**src/rtl/mouse_packet_ctrl.sv**
```systemverilog
// Packet sequencer for a PS/2-style mouse: validates 11-bit frames, aligns on the sync bit,
// assembles 3-byte packets, decodes them and holds the result on a valid/ready interface.
module mouse_packet_ctrl #(
   parameter int TIMEOUT_CYCLES = 2000,
   parameter bit CHECK_PARITY   = 1'b1,
   parameter int ERR_W          = 8
) (
   input  logic             ck,
   input  logic             reset,
   input  logic             word_ready,
   input  logic [10:0]      word,
   input  logic             pkt_ready,
   output logic             pkt_valid,
   output logic [2:0]       buttons,
   output logic [8:0]       dx,
   output logic [8:0]       dy,
   output logic             ovf_x,
   output logic             ovf_y,
   output logic [32:0]      raw_pkt,
   output logic             frame_err,
   output logic             rdr_clr,
   output logic [ERR_W-1:0] err_count,
   output logic             busy
);

   localparam int            TW       = $clog2(TIMEOUT_CYCLES);
   localparam logic [TW-1:0] TMO_LAST = TW'(TIMEOUT_CYCLES - 1);

   typedef enum logic [1:0] {
      S_B0   = 2'd0,
      S_B1   = 2'd1,
      S_B2   = 2'd2,
      S_HOLD = 2'd3
   } state_t;

   state_t          state_reg;
   logic            word_ready_reg;
   logic [TW-1:0]   tmo_cnt_reg;
   logic [10:0]     frame0_reg;
   logic [10:0]     frame1_reg;

   logic [7:0]      cur_byte;
   logic [7:0]      byte1;
   logic            frame_edge;
   logic            frame_ok;
   logic            frame_sync;
   logic            tmo_hit;
   logic            err_fire;
   logic            tmo_fire;

   // Data bits arrive LSB first: D0 sits in word[9], so byte bit i is frame bit 9-i.
   genvar gi;
   generate
      for (gi = 0; gi < 8; gi++) begin : g_bit_rev
         assign cur_byte[gi] = word[9-gi];
         assign byte1[gi]    = frame1_reg[9-gi];
      end
   endgenerate

   assign frame_edge = word_ready & ~word_ready_reg;
   assign frame_ok   = ~word[10] & word[0] & (~CHECK_PARITY | (^word[9:1]));
   assign frame_sync = frame_ok & cur_byte[3];
   assign tmo_hit    = (tmo_cnt_reg == TMO_LAST);

   // Classify this cycle's error events so the counter and the pulses agree exactly.
   always_comb begin
      err_fire = 1'b0;
      tmo_fire = 1'b0;
      case (state_reg)
         S_B0: begin
            if (frame_edge && !frame_sync) err_fire = 1'b1;
         end
         S_B1, S_B2: begin
            if (frame_edge) begin
               if (!frame_ok) err_fire = 1'b1;
            end else if (tmo_hit) begin
               err_fire = 1'b1;
               tmo_fire = 1'b1;
            end
         end
         S_HOLD: begin
            if (frame_edge) begin
               if (pkt_ready) err_fire = !frame_sync;
               else           err_fire = 1'b1;
            end
         end
         default: begin
            err_fire = 1'b0;
            tmo_fire = 1'b0;
         end
      endcase
   end

   always_ff @(posedge ck or negedge reset) begin
      if (!reset) begin
         state_reg      <= S_B0;
         word_ready_reg <= 1'b0;
         tmo_cnt_reg    <= '0;
         frame0_reg     <= '0;
         frame1_reg     <= '0;
         pkt_valid      <= 1'b0;
         buttons        <= '0;
         dx             <= '0;
         dy             <= '0;
         ovf_x          <= 1'b0;
         ovf_y          <= 1'b0;
         raw_pkt        <= '0;
         frame_err      <= 1'b0;
         rdr_clr        <= 1'b0;
         err_count      <= '0;
         busy           <= 1'b0;
      end else begin
         word_ready_reg <= word_ready;
         frame_err      <= err_fire;
         rdr_clr        <= tmo_fire;
         if (err_fire && (err_count != {ERR_W{1'b1}})) begin
            err_count <= err_count + 1'b1;
         end

         case (state_reg)
            S_B0: begin
               if (frame_edge && frame_sync) begin
                  frame0_reg  <= word;
                  tmo_cnt_reg <= '0;
                  busy        <= 1'b1;
                  state_reg   <= S_B1;
               end
            end

            S_B1: begin
               if (frame_edge) begin
                  tmo_cnt_reg <= '0;
                  if (frame_ok) begin
                     frame1_reg <= word;
                     state_reg  <= S_B2;
                  end else begin
                     busy      <= 1'b0;
                     state_reg <= S_B0;
                  end
               end else if (tmo_fire) begin
                  tmo_cnt_reg <= '0;
                  busy        <= 1'b0;
                  state_reg   <= S_B0;
               end else begin
                  tmo_cnt_reg <= tmo_cnt_reg + 1'b1;
               end
            end

            S_B2: begin
               if (frame_edge) begin
                  tmo_cnt_reg <= '0;
                  busy        <= 1'b0;
                  if (frame_ok) begin
                     // byte0 bit i lives at frame0_reg[9-i]
                     buttons   <= {frame0_reg[7], frame0_reg[8], frame0_reg[9]};
                     dx        <= {frame0_reg[5], byte1};
                     dy        <= {frame0_reg[4], cur_byte};
                     ovf_x     <= frame0_reg[3];
                     ovf_y     <= frame0_reg[2];
                     raw_pkt   <= {frame0_reg, frame1_reg, word};
                     pkt_valid <= 1'b1;
                     state_reg <= S_HOLD;
                  end else begin
                     state_reg <= S_B0;
                  end
               end else if (tmo_fire) begin
                  tmo_cnt_reg <= '0;
                  busy        <= 1'b0;
                  state_reg   <= S_B0;
               end else begin
                  tmo_cnt_reg <= tmo_cnt_reg + 1'b1;
               end
            end

            S_HOLD: begin
               // Retiring the packet frees the sequencer for a frame arriving on the same cycle.
               if (pkt_ready) begin
                  pkt_valid <= 1'b0;
                  state_reg <= S_B0;
                  if (frame_edge && frame_sync) begin
                     frame0_reg  <= word;
                     tmo_cnt_reg <= '0;
                     busy        <= 1'b1;
                     state_reg   <= S_B1;
                  end
               end
            end

            default: begin
               state_reg <= S_B0;
            end
         endcase
      end
   end

endmodule

```
**config.mk**
```make
export PLATFORM = asap7
export DESIGN_NAME = mouse_packet_ctrl
export DESIGN_NICKNAME = d
export VERILOG_FILES = /design/src/rtl/mouse_packet_ctrl.sv
export SDC_FILE = /design/constraint.sdc
export NUM_CORES = 1
export LEC_CHECK = 0
export BUFFER_PORTS_ARGS = -buffer_cell BUFx2_ASAP7_75t_R
export CAP_MARGIN = 20
export CORE_MARGIN = 1.2
export CORE_UTILIZATION = 51
export CORNER = TC
export DETAILED_ROUTE_END_ITERATION = 12
export HOLD_SLACK_MARGIN = 15.0
export PLACE_DENSITY_LB_ADDON = 0.25
export SYNTH_ARGS = -nofsm -noshare
export SYNTH_HDL_FRONTEND = slang
export SYNTH_SLANG_ARGS = --single-unit
export TNS_END_PERCENT = 30
```
**constraint.sdc**
```tcl
# times in ps, capacitances in fF
create_clock -name ck -period 310 [get_ports ck]
set_input_delay 77.5 -clock ck [delete_from_list [all_inputs] [get_ports ck]]
set_output_delay 77.5 -clock ck [all_outputs]
set_load 1 [all_outputs]
```
Word-level counts from Yosys, hierarchy flattened
Cells that the tools add are included.
W data, S select, Z words.

storage, ports and cells
  output and inout bits = 68
  input bits = 15
  logic and storage cells = 86
  register bits after elaboration = 104

operators by class
  bitwise gates (word level) = 6
  reductions and logical operators = 15
  equal/unequal tests = 10
  add/sub/neg operators = 2
  multiplexer cells = 37

operator list
  operator                 count
  $mux W11                 6
  $pmux W11 S3             1
  $pmux W11 S2             1
  $mux W1                  18
  $mux W2                  7
  $add A11 B1 Y11 const B  1
  $eq A11 B11 Y1 const B   1
  $reduce_xor A9 Y1        1
  $add A8 B1 Y8 const B    1
  $ne A2 B2 Y1 const B     4
  $ne A8 B8 Y1 const B     1
  $pmux W2 S4              1
  $reduce_and A2 Y1        3
  $reduce_and A3 Y1        2
  $and A1 B1 Y1            4
  $eq A2 B2 Y1 const B     2
  $pmux W1 S4              1
  $reduce_and A4 Y1        1
  $reduce_bool A2 Y1       2
  $logic_and A1 B1 Y1      3
  $ne A3 B3 Y1 const B     1
  $pmux W1 S3              1
  $eq A2 B1 Y1 const B     1
  $logic_not A2 Y1         1
  other kinds (4)          5

Depth between registers and ports, before layout
Gate-level depths: netlist (run 1).

  depth after elaboration = 9
  depth in mapped cells = 10
  gate-level depth less buffers = 8

Least setup slack after synthesis (run 1)
Ideal clock, no wire load.

  path kind = input to register
  from = input word[8]
  to = register dy[2]
  setup time = 18.8 ps
  arrival = 314.9 ps
  path slack = -23.7 ps
  required time = 291.2 ps
  stages = 10
  path buffers = 2
  path through = XNOR2x2 -> XNOR2x1 -> XNOR2x1 -> XNOR2x1 -> AND2x4 -> AND3x2 -> BUFx6f -> BUFx12f -> AND2x2 -> AO21x2

between the ends
  longest elaborated chain between the ends = 3

ends and longest elaborated chain
  item                                line  text
  start, declared                     11    input logic [10:0] word,
  $reduce_xor A9 Y1                   61    assign frame_ok = ~word[10] & word[0] & (~CHECK_PARITY | (^word[9:1]));
  $and A1 B1 Y1                       61
  $reduce_and A3 Y1 (no source line)  --
  end signal, assigned                157   dy <= {frame0_reg[4], cur_byte};
  end, declared                       16    output logic [8:0] dy,

Every way passes these cells.
A chain may end at the register's enable or synchronous reset.

Worst setup path after layout (run 1)
  from = register tmo_cnt_reg[2]
  to = register tmo_cnt_reg[10]

between the ends
  longest elaborated chain between the ends = 7
  elaborated cells between the ends (all ways) = 8
  classes of those cells = 1 x add/sub; 1 x eq/ne; 6 x mux

ends and longest elaborated chain
  item                                                     line      text
  start, declared                                          38        logic [TW-1:0] tmo_cnt_reg;
  start signal, assigned                                   145       tmo_cnt_reg <= tmo_cnt_reg + 1'b1;
  start signal, assigned                                   171       tmo_cnt_reg <= tmo_cnt_reg + 1'b1;
  branches (longest 4 deep; another with $add A11 B1 Y11)  --
  $mux W11 *                                               140, 166
  $mux W11 *                                               150       if (frame_edge) begin
  $pmux W11 S3 *                                           120       case (state_reg)

Mark *: on every way between the ends.

==> results of run 1 <==
per-layer routing:
metal / track usage, % / up-vias
M7: 0 / -
M6: 0 / 0
M5: 2.995 / 0
M4: 3.098 / 56
M3: 15.61 / 258
M2: 17.38 / 2133
M1: - / 1468
cell usage in the layout, fill, tap and decap left out, drive strengths merged:
master and n:
AND2 14, INV 65, OR4 3, AND4 5, MAJ 1, OAI21 9
NOR2 22, AOI21 3, NAND2 30, AND3 11, XOR2 1, AO21 42
DFFASRHQN 81, BUF 140, TIEHI 81, AO221 1, XNOR2 12, AND5 2
OR2 6, OA211 3, AO32 1, OR3 13, OA21 25
what timing repair did:
| item | 4_1_cts | 5_1_grt |
|---|---|---|
| setup endpoints to repair | 5 | 10 |
| pin swaps | 1 | 6 |
| setup buffers | 0 | 3 |
| resized for setup | 1 | 1 |
area by class of cell:
cell class	instances	share of cell area (%)
clock buffers	14	2.028
clock inverters	1	0.1217
inverters	64	3.913
multi-input cells	204	28.91
flip-flops and latches	81	42.70
well taps	76	3.082
tie cells	81	4.927
repair buffers	126	14.31
cells by family (layout without fill, tap and decap cells):
| group | Yosys count | in the layout | synth area share [%] |
|---|---|---|---|
| xor+xnor | 13 | 13 | 3.776 |
| fa+ha+maj | 1 | 1 | 0.2281 |
| other cells | 1 | 81 | 0.07603 |
| compound gates | 84 | 84 | 14.77 |
| simple gates | 106 | 106 | 16.65 |
| flops | 81 | 81 | 53.37 |
| buf+inv | 102 | 205 | 11.13 |
stage by stage:
stage,util [%],setup TNS (ps)
3_3_place_gp,64.67,-3183
6_report,66.56,0
4_1_cts,66.15,0
5_1_grt,66.56,0
3_5_place_dp,64.67,-3332
2_1_floorplan,-,-1050
synth_stat cells, drive strengths merged:
| cell type | count |
|---|---|
| AND2 | 14 |
| AND3 | 11 |
| AND4 | 5 |
| AND5 | 2 |
| AO21 | 42 |
| AO221 | 1 |
| AO32 | 1 |
| AOI21 | 3 |
| BUF | 38 |
| DFFASRHQN | 81 |
| INV | 64 |
| MAJ | 1 |
| NAND2 | 30 |
| NOR2 | 22 |
| OA21 | 25 |
| OA211 | 3 |
| OAI21 | 9 |
| OR2 | 6 |
| OR3 | 13 |
| OR4 | 3 |
| TIEHI | 1 |
| XNOR2 | 12 |
| XOR2 | 1 |
how the worst max path moves through the flow:
stage                    from              end  slack [ps]
2_1_floorplan         word[8]            dy[2]         -23
3_3_place_gp          word[8]            dy[0]         -50
3_5_place_dp          word[8]   tmo_cnt_reg[1]         -56
4_1_cts        tmo_cnt_reg[3]     err_count[2]         0.8
5_1_grt        tmo_cnt_reg[2]  tmo_cnt_reg[10]         0.7
6_report       tmo_cnt_reg[2]  tmo_cnt_reg[10]           3
worst max-delay path: cells and delay by family (launching register included):
| family | cells | cell delay [ps] |
|---|---|---|
| simple gates | 5 | 187 |
| flops | 1 | 70 |
| compound gates | 1 | 17 |
| buf+inv | 1 | 15 |
power by group:
group	total, W	internal (W)	switching (W)
Sequential	0.000369	0.000323	0.0000457
Combinational	0.000246	0.000135	0.000111
Clock	0.000180	0.0000794	0.000100
Total	0.000794	0.000537	0.000257
==> impl_results.md, run 1 <==
* Mapped Area at 57.53 µm²
* DR vias/cell at 6.051
* H-tree levels at 3
* Tot GR Track Use at 7.927%
* Largest register FFs at 15
* Data arrival time of the critical path at 355 ps
* M3 WL at 517 µm
* CP max stage cell: DFFASRHQNx1
* CTS Buf Count at 9
* Final cell count without fillers at 647
* R2r startpoint: tmo_cnt_reg[2]
* Top Ports at 83
* Fin worst setup slack at 3.420 ps
* Routed len/inst at 1.635 µm
* M2 wire length at 372 µm
* Post-Place Cells at 629
* Synth top area share at 53.37%
* R2R depth at 7
* Setup Slack @ Placement at -55.59 ps
* Area occupied by multi-input gates at 20.79 µm²
* Routed wl M4 at 120 µm
* Post-detail-place hpwl at 817.4 µm
* Final wirelength at 1058 µm
* Worst VDD drop at 5.455 mV
* Quantity of hold-fixing buffers added after cts at 0
* FF-to-FF setup slack at 3 ps
* DRC at 0
* Status: finished, final reports clean
* Worst R2R End: tmo_cnt_reg[10]
* Power after layout at 0.0007939 W
* CTS tree: done
* Final Hold Viols at 0
* Synth top area cells: DFFASRHQNx1 (53%), INVx1 (4.8%), OA21x2 (4.4%)
* Largest net degree at the start of global routing at 38
* ANT nets after route at 0
* Storage cell area at 30.71 µm²
* GRT overflow at 0
* Final slew viol count at 0
* Critical path startpoint category: flip-flop
* Largest reg by FF count: raw_pkt
* Slew @ Worst Pin at 120.5 ps
* Ant diodes at 0
* RSZ-0062 raised after global routing: no
* Req. time, crit path at 359 ps
* First-pass GRT wire length at 1725 µm
* CP max FO at 4
* Max stage delay on crit path at 70 ps
* Placeable core area at 108.0 µm²
* Via count at 3,915
* Worst skew pair latency at 66 ps
* Area growth syn-to-layout at 24.99%
* Avg Cell Area, Syn at 0.1483 µm²
* Initial Utilization at 53.25%
* Vias in the first global route at 3,624
* Lkg Pwr at 57.32 nW
* Max Used Layer: M5
* Die area at 169.5 µm²
* Worst-path clk slew at 38 ps
* Hold Path Class: in2async
* Area of placed instances at 69.87 µm²
* Clock skew at 5.973 ps
* Post-synthesis sequential area ratio at 53.37%
* Initial DRC Count at 117
* CTS Sinks at 81
* Die width at 13.02 µm
* Filler Cells Inserted at 543
* Most common cell on crit path: OR3x1
* Share of cells above drive strength 1 at 38.70%
* DRT Pass-1 Iters at 3
* Die height at 13.02 µm
* P per Cell Area at 11,040 nW/µm²
* Synth warn at 1
* Crit share post-route at 98.90%
* CP Cell Sequence: OR4x1, OR2x2, OR3x1, OR3x1, INVx1, AND4x1, AO21x1
* Synth cell types at 33
* Hold_ws at 21.00 ps
* Final RePlAce weighted congestion at 0.5324
* Port bufs at 82
* Area leader, netlist: DFFASRHQNx1
* Crit path kind: reg2reg
* Clk buf depth at 2
* Root buffer cell: BUFx2
* Highest clock rate at 3262 MHz
* Number of synthesized register bits at 81
* Synth Instances at 388
* Row cnt at 38
* Max-slew headroom at 62.33%
* Post-route cell area at 71.91 µm²
* Period minus WS final at 306.6 ps
* Nets at 582
* CP endpoint kind: flip-flop
* Final setup viols at 0
* Max Cap Viol at 0
No activity file was read; power rests on OpenSTA's default activity.
==> inputs of run 2 (changes only) <==
--- a/config.mk
+++ b/config.mk
@@ -8,8 +8,9 @@
 export BUFFER_PORTS_ARGS = -buffer_cell BUFx2_ASAP7_75t_R
 export CAP_MARGIN = 20
 export CORE_MARGIN = 1.2
-export CORE_UTILIZATION = 51
+export CORE_UTILIZATION = 44
 export CORNER = TC
+export CTS_BUF_LIST = BUFx8_ASAP7_75t_R
 export DETAILED_ROUTE_END_ITERATION = 12
 export HOLD_SLACK_MARGIN = 15.0
 export PLACE_DENSITY_LB_ADDON = 0.25
==> impl_results.md, run 2 (synthesis results as in run 1) <==
* Status: finished, final reports clean
* Period minus WS final at 307.4 ps
* CTS Sinks at 81
* Commonest cells after routing, fill and taps aside: BUFx2 (82), DFFASRHQNx1 (81), TIEHIx1 (81)
* CP endpoint kind: flip-flop
* CP max FO at 22
* Die area at 191.4 µm²
* Ant diodes at 0
* ANT nets after route at 0
* P per Cell Area at 11,820 nW/µm²
* Top Ports at 83
* Largest net degree at the start of global routing at 34
* Hold Path Class: in2async
* Worst skew pair latency at 54 ps
* Die width at 13.83 µm
* Final RePlAce weighted congestion at 0.5455
* Crit path kind: in2reg
* Max stage delay on crit path at 37 ps
* Post-route cell area at 72.91 µm²
* Port bufs at 82
* Cell class contributing the biggest share of worst-path delay: XOR/XNOR gates
* Max Cap Viol at 0
* Most common cell on crit path: XNOR2x1
* Vias in the first global route at 3,617
* Area of placed instances at 70.19 µm²
* Highest clock rate at 3253 MHz
* Final cell count without fillers at 653
* CP max stage cell: XNOR2x2
* DRC at 0
* Worst VDD drop at 4.014 mV
* Crit share post-route at 99.16%
* First-pass GRT wire length at 1759 µm
* Initial Utilization at 45.83%
* Req. time, crit path at 346 ps
* Power after layout at 0.0008618 W
* Quantity of hold-fixing buffers added after cts at 0
* Final slew viol count at 0
* DRT Pass-1 Iters at 4
* Area growth syn-to-layout at 26.74%
* Share of cells above drive strength 1 at 38.88%
* H-tree levels at 3
* Lkg Pwr at 58.72 nW
* Slew @ Worst Pin at 115.3 ps
* RSZ-0062 raised after global routing: yes
* Worst-path clk slew at 18 ps
* Initial DRC Count at 119
* Routed wl M4 at 85 µm
* Final setup viols at 0
* Tot GR Track Use at 7.079%
* CTS Buf Count at 9
* Final Hold Viols at 0
* Routed len/inst at 1.660 µm
* M2 wire length at 425 µm
* Clock skew at 3.267 ps
* Root buffer cell: BUFx8
* Commonest non-fill, non-tap cell in the layout: BUFx2
* Die height at 13.83 µm
* DR vias/cell at 5.960
* Clk buf depth at 2
* Nets at 581
* Row cnt at 41
* M3 WL at 520 µm
* Largest reg by FF count: raw_pkt
* Placeable core area at 125.5 µm²
* CTS tree: done
* Final wirelength at 1084 µm
* Filler Cells Inserted at 685
* GRT overflow at 0
* Final core utilization at 58.08%
* Data arrival time of the critical path at 344 ps
* Max-slew headroom at 63.98%
* CP Cell Sequence: BUFx2, XNOR2x2, XNOR2x1, XNOR2x1, XNOR2x1, AND2x4, AND3x2, BUFx6f, NAND2x1, OA21x2
* Critical path startpoint category: input port
* Post-detail-place hpwl at 829.5 µm
* Largest register FFs at 15
* Worst path bufs/invs at 2
* Via count at 3,892
* Post-Place Cells at 636
run 2: per-layer routing:
| layer | part of all wire, % | vias to the layer above | GRT usage [%] |
|---|---|---|---|
| M7 | 0 | - | 0 |
| M6 | 0 | 0 | 0 |
| M5 | 4.8 | 0 | 2.937 |
| M4 | 7.8 | 56 | 2.791 |
| M3 | 48 | 199 | 13.57 |
| M2 | 39 | 2172 | 15.66 |
| M1 | - | 1465 | - |
run 2: layout make-up:
class | count | area [µm²] | area share (%)
sequential | 81 | 30.71 | 42.11
multi-input combinational | 204 | 20.79 | 28.51
timing repair buffer | 125 | 10.26 | 14.08
tie | 81 | 3.543 | 4.859
inverter | 64 | 2.829 | 3.879
tap | 82 | 2.391 | 3.279
clock buffer | 11 | 1.925 | 2.639
clock inverter | 5 | 0.4666 | 0.6399
run 2: power breakdown:
group / leakage [nW] / total [W] / internal, W / switching (W)
combinational: 42.2 / 0.000247 / 0.000135 / 0.000112
clock: 3.19 / 0.000247 / 0.000129 / 0.000118
sequential: 13.3 / 0.000368 / 0.000326 / 0.0000427
run 2: repair_timing:
item	4_1_cts	5_1_grt
endpoints found under the setup margin	3	8
gates resized for setup	1	2
setup buffers	0	1
pin swaps	2	2
run 2: worst paths after layout:
check	to	cells past startpoint	startpoint	slack (ps)
setup / recovery	raw_pkt[28]	10	word[7]	3
hold / removal	raw_pkt[0]	1	reset	35
setup reg to reg	tmo_cnt_reg[10]	7	tmo_cnt_reg[1]	5
hold reg to reg	raw_pkt[0]	1	raw_pkt[0]	55
max in group asynchronous	raw_pkt[25]	2	reset	180
min in group ck	word_ready_reg	2	word_ready	46
run 2: worst register-to-register path: stages, from the launching register on:
cell and delay [ps]:
DFFASRHQNx1 63, OR4x1 54, OR2x2 33, OR3x1 37, OR3x1 36, INVx1 14, AND4x1 32, AO21x1 18
run 2: per-stage QoR:
| stage | TNS [ps] | setup slack (ps) | hold WS (ps) |
|---|---|---|---|
| 6_report | 0 | 2.613 | 34.59 |
| 5_1_grt | -4.655 | -2.515 | 35.55 |
| 4_1_cts | 0 | 4.513 | 36.64 |
| 3_5_place_dp | -3078 | -54.21 | 55.82 |
| 3_3_place_gp | -2940 | -50.09 | 55.78 |
| 2_1_floorplan | -1050 | -22.85 | 53.90 |
==> inputs of run 3 (changes only) <==
==> constraint.sdc (replaced) <==
# times in ps, capacitances in fF
create_clock -name ck -period 360 [get_ports ck]
set_input_delay 90 -clock ck [delete_from_list [all_inputs] [get_ports ck]]
set_output_delay 90 -clock ck [all_outputs]
set_load 1 [all_outputs]
==> impl_results.md, run 3 (synthesis results as in run 1) <==
* Final cell count without fillers at 639
* Switching pwr at 0.0002252 W
* Final core utilization at 56.55%
* Commonest cells after routing, fill and taps aside: BUFx2 (82), DFFASRHQNx1 (81), TIEHIx1 (81)
* M2 wire length at 421 µm
* CP Cell Sequence: OR4x1, INVx1, AND5x1, NAND2x1, NAND2x2, AND5x1, XNOR2x1
* Power after layout at 0.0007200 W
* CP max FO at 6
* Final slew viol count at 0
* Crit share post-route at 94.17%
* GRT overflow at 0
* Data arrival time of the critical path at 373 ps
* Top Ports at 83
* Die area at 191.4 µm²
* CP max stage cell: DFFASRHQNx1
* ANT nets after route at 0
* RSZ-0062 raised after global routing: no
* Fin worst setup slack at 20.98 ps
* Setup bufs post-CTS at 0
* Vias in the first global route at 3,677
* H-tree levels at 3
* Initial DRC Count at 95
* Internal Power at 0.0004947 W
* Ant diodes at 0
* Final RePlAce weighted congestion at 0.5294
* Reg power frac at 45.0%
* Die width at 13.83 µm
* Final setup viols at 0
* Nets at 567
* Die height at 13.83 µm
* CTS tree: done
* CTS Buf Count at 9
* Max Cap Viol at 0
* Tot GR Track Use at 6.987%
* Max stage delay on crit path at 81 ps
* Quantity of hold-fixing buffers added after cts at 0
* Hold Path Class: in2reg
* Largest net degree at the start of global routing at 36
* Worst VDD drop at 2.866 mV
* Clock skew at 3.328 ps
* Post-CTS sizing at 0
* Power share of the clock group at 28.4%
* Comb pwr share at 26.6%
* Most common cell on crit path: AND5x1
* Period minus WS final at 339.0 ps
* Slew @ Worst Pin at 126.2 ps
* Max-slew headroom at 60.57%
* Placeable core area at 125.5 µm²
* Via count at 3,814
* Clk buf depth at 2
* Worst-path clk slew at 17 ps
* DR vias/cell at 5.969
* DRT Pass-1 Iters at 4
* Post-Place Cells at 623
* Highest clock rate at 2950 MHz
* Final Hold Viols at 0
* CTS Sinks at 81
* Largest reg by FF count: raw_pkt
* Row cnt at 41
* Lkg Pwr at 55.60 nW
* CP endpoint kind: flip-flop
* Commonest non-fill, non-tap cell in the layout: BUFx2
* Largest register FFs at 15
* Share of cells above drive strength 1 at 36.45%
* Cell class contributing the biggest share of worst-path delay: simple AND/OR/NAND/NOR gates
* Area growth syn-to-layout at 23.39%
* Routed wl M4 at 80 µm
* Status: finished, final reports clean
* Final TNS setup at 0 ps
* Post-detail-place hpwl at 806.4 µm
* Final wirelength at 1050 µm
* Setup Slack @ Placement at -16.62 ps
* Routed len/inst at 1.643 µm
* Initial Utilization at 45.83%
* Switching Fraction at 31.28%
* Crit path kind: reg2reg
* Worst skew pair latency at 54 ps
* M3 WL at 491 µm
* DRC at 0
* Port bufs at 82
* Critical path startpoint category: flip-flop
* First-pass GRT wire length at 1751 µm
* P per Cell Area at 10,140 nW/µm²
* Req. time, crit path at 394 ps
* Worst path bufs/invs at 1
* Root buffer cell: BUFx8
run 3: cell types whose count changed in the layout (fill, tap and decap cells not counted), sizes merged:
cell	delta
BUF	-14
run 3: routing by layer:
metal | vias up | share of wire [%] | track usage [%]
M7 | - | 0 | 0
M6 | 0 | 0 | 0
M5 | 0 | 5.3 | 3.451
M4 | 57 | 7.6 | 1.785
M3 | 199 | 47 | 13.27
M2 | 2118 | 40 | 16.05
M1 | 1440 | - | -
run 3: worst register-to-register path, stage delays in order (launching register included):
cell	delay [ps]
DFFASRHQNx1	81
OR4x1	59
INVx1	14
AND5x1	48
NAND2x1	26
NAND2x2	23
AND5x1	46
XNOR2x1	23
run 3: through the flow:
step                hold slack, ps  cell area [µm²]
floorplan                    53.90            61.03
global placement             55.90            68.70
detailed placement           56.55            68.70
CTS                          42.90            70.99
global route                 42.40            70.99
finish                       44.06            70.99
run 3: area by class of cell:
class	count	area, µm²
fill	693	54.54
sequential	81	30.71
multi-input combinational	204	20.38
timing repair buffer	111	8.865
tie	81	3.543
inverter	64	2.814
tap	82	2.391
clock buffer	11	1.925
clock inverter	5	0.3645
run 3: path summary, 6_finish.rpt:
check / startpoint / to / slack (ps) / cells past startpoint
setup / recovery: tmo_cnt_reg[0] / err_count[3] / 21 / 7
hold / removal: word_ready / word_ready_reg / 44 / 1
setup reg to reg: tmo_cnt_reg[0] / err_count[3] / 21 / 7
hold reg to reg: raw_pkt[0] / raw_pkt[0] / 56 / 1
max in group asynchronous: reset / tmo_cnt_reg[6] / 209 / 2
min in group asynchronous: reset / raw_pkt[10] / 55 / 1
run 3: power by group through the flow:
stage               clock, W  sequential [W]  combinational [W]
floorplan                  0        0.000324           0.000140
global placement           0        0.000328           0.000191
detailed placement         0        0.000329           0.000192
CTS                 0.000207        0.000324           0.000193
global route        0.000214        0.000327           0.000203
finish              0.000204        0.000324           0.000192
